===== config.mk =====
export PLATFORM = asap7
export DESIGN_NAME = imu_spi_responder
export DESIGN_NICKNAME = d
export VERILOG_FILES = /design/src/rtl/imu_spi_responder_pkg.sv /design/src/rtl/imu_spi_responder_sync_edge.sv /design/src/rtl/imu_spi_responder.sv
export SDC_FILE = /design/constraint.sdc
export NUM_CORES = 1
export LEC_CHECK = 0
export BUFFER_PORTS_ARGS = -buffer_cell BUFx2_ASAP7_75t_R
export CORE_AREA = 3 3 29.9 30.1
export CORNER = BC
export CTS_BUF_LIST = BUFx8_ASAP7_75t_R
export DETAILED_ROUTE_END_ITERATION = 6
export DIE_AREA = 0 0 32.9 33.1
export PLACE_DENSITY = 0.59
export SYNTH_ARGS = -nofsm -noshare
export SYNTH_HDL_FRONTEND = slang
export SYNTH_SLANG_ARGS = --single-unit

===== constraint.sdc =====
# times in ps, capacitances in fF
create_clock -name clk -period 280 [get_ports clk]
set_input_delay 28 -clock clk [delete_from_list [all_inputs] [get_ports clk]]
set_output_delay 28 -clock clk [all_outputs]
set_load 1 [all_outputs]

===== src/rtl/imu_spi_responder_pkg.sv =====
// imu_spi_responder_pkg: shared types, register addresses and FSM states for the IMU SPI responder
package imu_spi_responder_pkg;
  typedef logic [95:0] data_t;
  localparam logic [6:0] WHO_AM_I = 7'h0F;
  localparam logic [6:0] CTRL1_XL = 7'h10;
  localparam logic [6:0] CTRL2_G = 7'h11;
  localparam logic [6:0] OUTX_L_G = 7'h22;
  typedef enum logic [1:0] {IDLE, CMD, RD, WR} state_t;
endpackage


===== src/rtl/imu_spi_responder_sync_edge.sv =====
// spi_sync_edge: multi-flop synchronizer with rise/fall detect on the synchronized level
module spi_sync_edge #(
  parameter int STAGES = 2,
  parameter logic INIT = 1'b1
) (
  input  logic clk,
  input  logic rst_n,
  input  logic d,
  output logic q,
  output logic rise,
  output logic fall
);
  logic [STAGES-1:0] sr;
  logic prev;
  always_ff @(posedge clk or negedge rst_n) begin
    if (!rst_n) begin
      sr <= {STAGES{INIT}};
      prev <= INIT;
    end else begin
      sr <= STAGES'({sr, d});
      prev <= sr[STAGES-1];
    end
  end
  assign q = sr[STAGES-1];
  assign rise = q & ~prev;
  assign fall = ~q & prev;
endmodule


===== src/rtl/imu_spi_responder.sv =====
// imu_spi_responder: SPI mode-3 slave serving the IMU register map in place of the physical sensor
module imu_spi_responder
  import imu_spi_responder_pkg::*;
#(
  parameter int SYNC_STAGES = 2,
  parameter logic [7:0] WHO_AM_I_VAL = 8'h6C,
  parameter logic [6:0] DATA_BASE = OUTX_L_G,
  parameter logic [6:0] CTRL_LO = CTRL1_XL,
  parameter logic [6:0] CTRL_HI = 7'h1F
) (
  input  logic        clk,
  input  logic        rst_n,
  input  logic        CS,
  input  logic        SPC,
  input  logic        SDI,
  output logic        SDO,
  input  data_t       sensor_data,
  output logic        wr_en,
  output logic [6:0]  wr_addr,
  output logic [7:0]  wr_data,
  output logic [7:0]  ctrl_xl,
  output logic [7:0]  ctrl_g,
  output logic        busy
);
  localparam int NCTRL = int'(CTRL_HI) - int'(CTRL_LO) + 1;
  localparam int IW = NCTRL > 1 ? $clog2(NCTRL) : 1;
  localparam logic [IW-1:0] XL_IDX = IW'(CTRL1_XL - CTRL_LO);
  localparam logic [IW-1:0] G_IDX = IW'(CTRL2_G - CTRL_LO);
  state_t state, nxt;
  logic cs_s, cs_fall, cs_rise_unused;
  logic spc_rise, spc_fall, spc_s_unused;
  logic sdi_s, sdi_rise_unused, sdi_fall_unused;
  logic [2:0] cnt;
  logic [7:0] sr, tx, shifted;
  logic [6:0] addr, addr_inc;
  logic last;
  data_t shadow;
  logic [7:0] regs [NCTRL];
  spi_sync_edge #(.STAGES(SYNC_STAGES)) u_cs (
    .clk(clk), .rst_n(rst_n), .d(CS), .q(cs_s), .rise(cs_rise_unused), .fall(cs_fall)
  );
  spi_sync_edge #(.STAGES(SYNC_STAGES)) u_spc (
    .clk(clk), .rst_n(rst_n), .d(SPC), .q(spc_s_unused), .rise(spc_rise), .fall(spc_fall)
  );
  spi_sync_edge #(.STAGES(SYNC_STAGES)) u_sdi (
    .clk(clk), .rst_n(rst_n), .d(SDI), .q(sdi_s), .rise(sdi_rise_unused), .fall(sdi_fall_unused)
  );
  function automatic logic in_ctrl(input logic [6:0] a);
    return a >= CTRL_LO && a <= CTRL_HI;
  endfunction
  function automatic logic [7:0] rmap(input logic [6:0] a);
    logic [6:0] k;
    k = a - DATA_BASE;
    if (a == WHO_AM_I) return WHO_AM_I_VAL;
    if (in_ctrl(a)) return regs[IW'(a - CTRL_LO)];
    if (k < 7'd12) return shadow[{k[3:0], 3'b000} +: 8];
    return 8'h00;
  endfunction
  always_comb begin
    shifted = {sr[6:0], sdi_s};
    last = cnt == 3'd7;
    addr_inc = addr + 7'd1;
    nxt = cs_fall ? CMD : cs_s ? IDLE : (state == CMD && spc_rise && last) ? (shifted[7] ? RD : WR) : state;
  end
  always_ff @(posedge clk or negedge rst_n) begin
    if (!rst_n) begin
      state <= IDLE;
      cnt <= '0;
      sr <= '0;
      tx <= '0;
      addr <= '0;
      shadow <= '0;
      SDO <= 1'b1;
      wr_en <= 1'b0;
      wr_addr <= '0;
      wr_data <= '0;
      for (int i = 0; i < NCTRL; i++) regs[i] <= '0;
    end else begin
      state <= nxt;
      wr_en <= 1'b0;
      if (cs_fall) begin
        shadow <= sensor_data;
        cnt <= '0;
        SDO <= 1'b1;
      end else if (cs_s) begin
        SDO <= 1'b1;
      end else if (spc_fall && state == RD) begin
        SDO <= tx[7];
        tx <= {tx[6:0], 1'b0};
      end else if (spc_rise && state != IDLE) begin
        cnt <= cnt + 3'd1;
        sr <= shifted;
        if (last && state == CMD) begin
          addr <= shifted[6:0];
          tx <= rmap(shifted[6:0]);
        end
        if (last && state == RD) begin
          addr <= addr_inc;
          tx <= rmap(addr_inc);
        end
        if (last && state == WR) begin
          addr <= addr_inc;
          if (in_ctrl(addr)) begin
            regs[IW'(addr - CTRL_LO)] <= shifted;
            wr_en <= 1'b1;
            wr_addr <= addr;
            wr_data <= shifted;
          end
        end
      end
    end
  end
  assign busy = ~cs_s;
  assign ctrl_xl = regs[XL_IDX];
  assign ctrl_g = regs[G_IDX];
endmodule


==> run_results.csv <==
group,metric,value,unit
worst_setup_path,r2r_slack,-0.001,ps
timing,slew_violations,0,
worst_setup_path,cp_slowest_cell,"OA211x2",
synth,postSynthAreaPerCell,0.131,sq um
finish,antennaDiodeCount,0,
finish,stdcell_count,2786,
placed_design,dp_cells,2480,
placed_design,port_buffers,134,
worst_setup_path,r2r-start,"u_sdi.sr[1]",
die,start_util,34.9,%
placed_design,dp_hpwl,5330,um
flow_run,max_cap_violations,0,
timing,fin_ws,-0.00147,ps
timing,tightest_slew,195,ps
worst_setup_path,worst_r2r_endpoint,"tx[3]",
synth,netlist.top_cell.by_area,"DFFASRHQNx1",
finish,design_area,302,sq um
clocking,cts_buffer_depth,3,
synth,ys_seq_area_share,41.8,%
worst_setup_path,cp_cell_sequence,"BUFx24 -> OA211x2 -> OA21x2 -> OR4x1 -> OA211x2 -> OR4x1 -> AO21x1",
worst_setup_path,crit_type,"flop to flop",
detailed_routing,wl,7650,um
detailed_routing,ant_nets,0,
finish,final_layout_size_suffix_gt1_share,38.4,%
clocking,clock-sinks,276,
global_route,grt_pass1_wl,11100,um
synth,ys_seq_elements,276,
min_path,min-delay-path-class,"input port to asynchronous set/reset pin",
global_route,track_usage,8.07,%
timing,max_slew_margin,38.9,%
detailed_routing,first_pass_iters,4,
worst_setup_path,end_kind,"flop",
die,die-width,32.9,um
detailed_routing,via_per_inst,7.51,
worst_setup_path,reg2reg_depth,7,
worst_setup_path,critPathLaunchType,"flop",
power,powerDensity,11800,nW/um^2
finish,mostFrequentLayoutCells,"BUFx2 (375), NAND2x1 (337), DFFASRHQNx1 (276), TIEHIx1 (276), OA211x2 (190)",
detailed_routing,m4_wirelength,887,um
die,core_area,717,sq um
finish,seqCellArea,105,sq um
detailed_routing,wl_per_cell,2.75,um
timing,hold_viol,0,
timing,rsz0062_at_grt,"no",
placed_design,place_area,276,sq um
finish,syn_to_final_growth,20.8,%
power,cellLeakagePower,167,nW
global_route,grt_pass1_vias,18072,
run_status,violations,"setup timing",
global_route,grt_max_degree,112,
clocking,clock_latency,64,ps
worst_setup_path,critical_path_arrival,339,ps
worst_setup_path,max_stage_delay,53,ps
detailed_routing,wl_m2,2800,um
synth,synth_top_area_share,41.8,%
clocking,cts.clk_slew.worst_paths,11,ps
detailed_routing,drtIter0Drc,526,
detailed_routing,vias,20912,
timing,fmax,3570,MHz
synth,yosysUniqueCellTypes,35,
placed_design,gp_congestion,0.597,
timing,min_period,280,ps
timing,setup_viol,1,
die,die-area,1090,sq um
die,die-height,33.1,um
clocking,root_buffer,"BUFx8",
finish,fin_nets,2616,
finish,layout_commonest_cell,"BUFx2",
worst_setup_path,crit_required,339,ps
timing,fin_worst_skew,3.92,ps
detailed_routing,drc,0,
global_route,overflow,0,
clocking,cts_tree,"built",
finish,multi_input_area,124,sq um
synth,ys.flop_type,"DFFASRHQNx1",
clocking,cts_buffers,35,
synth,yosys_warnings,1,
synth,synthTopCellsByArea,"DFFASRHQNx1 (42%), NAND2x1 (12%), OA211x2 (8.9%)",
die,ios,135,
clocking,cts_resized,0,
clocking,htreeDepth,2,
power,ir_drop,4290,uV
detailed_routing,wl_m3,3650,um
worst_setup_path,crit_path_max_fanout,111,
run_status,status,"finished with violations",
die,row_count,99,
timing,period_share,100,%
synth,synthCells,1914,
synth,synthArstFlopShare,100,%
synth,netlist_area,250,sq um
finish,fillers,3720,
[cell usage after synthesis, types with 2 or more instances]
cell         count
OAI22x1          7
AO22x1           6
AO32x1           4
AOI22x1          5
OR3x1           82
NOR2x1          68
OA211x2        190
NAND2x1        338
BUFx2          159
BUFx3           19
AND3x1          87
AO21x1         177
OA21x2         184
AO33x2           5
BUFx6f           4
AND4x1           6
DFFASRHQNx1    276
AND2x2          46
OAI21x1          5
AOI21x1         10
XNOR2x2         10
OR4x1           20
INVx2            2
XOR2x2           2
AO221x1          9
OR2x2            6
OR5x1            2
INVx1          178
[how the worst max path moves through the flow]
stage / start / endpoint / slack, ps / depth (start not counted)
detailed placement: addr[1] / tx[5] / 9 / 7
CTS: addr[1] / tx[1] / 6 / 7
finish: u_sdi.sr[1] / tx[3] / -0.001 / 7
global placement: addr[1] / tx[1] / 9 / 7
floorplan: state[0] / regs[14] / 19 / 10
global route: addr[0] / tx[7] / 1 / 8
[final cells by class]
type | count | share of cell area [%]
clock inverters | 13 | 0.222
tie cells | 276 | 3.99
inverters | 180 | 2.62
clock buffers | 47 | 2.72
flip-flops and latches | 276 | 34.6
well taps | 248 | 2.39
multi-input cells | 1275 | 41.0
repair buffers | 471 | 12.5
[state kept, by name, indices dropped and copies added, names as in the netlist]
name	count
SDO	1
addr	7
cnt	3
ctrl_g	8
ctrl_xl	8
regs	112
shadow	96
sr	7
state	2
tx	8
u_cs.prev	1
u_cs.sr	2
u_sdi.sr	2
u_spc.prev	1
u_spc.sr	2
wr_addr	7
wr_data	8
wr_en	1
[per-stage QoR]
stage	power (W)	setup WS (ps)	hold slack (ps)	TNS, ps	util [%]
global route	0.00367	1.01	4.17	0	42.2
finish	0.00356	-0.00147	3.76	-0.00147	42.2
detailed placement	0.00214	9.17	29.3	0	38.4
global placement	0.00214	8.76	28.9	0	38.4
CTS	0.00356	5.68	3.24	0	42.1
floorplan	0.00191	19.0	2.21	0	-
[cell families after synthesis]
group / Yosys count / share of synthesized area (%)
AOI/OAI and AO/OA: 605 / 25.5
xor gates and xnor gates: 12 / 0.769
buffers and inverters: 362 / 8.68
DFF: 276 / 41.8
other: 1 / 0.0175
and+or+nand+nor: 658 / 23.2
[where the power goes]
part | internal (W) | switching, W | total, W
clock | 0.000766 | 0.000569 | 0.00134
sequential | 0.00106 | 0.0000900 | 0.00115
combinational | 0.000490 | 0.000587 | 0.00108
total | 0.00232 | 0.00125 | 0.00356
[layer usage]
| metal | vias to the layer above | GRT usage (%) | part of all wire [%] |
|---|---|---|---|
| M7 | - | 0 | 0 |
| M6 | 0 | 0 | 0 |
| M5 | 6 | 2.18 | 4.1 |
| M4 | 204 | 2.19 | 12 |
| M3 | 1513 | 15.9 | 48 |
| M2 | 11773 | 19.1 | 37 |
| M1 | 7416 | - | - |
[critical path: cells and delay by family, from the launching register on]
family          cells  cell delay [ps]
compound gates      4              115
buf+inv             1               29
simple gates        2               53
flops               1               52
[timing repair]
action / in CTS / in global routing
hold endpoints to repair: 142 / 0
setup buffers: 0 / 4
endpoints found under the setup margin: 0 / 6
hold buffers: 242 / 0
Note: power is estimated with default switching activity, not from simulation.
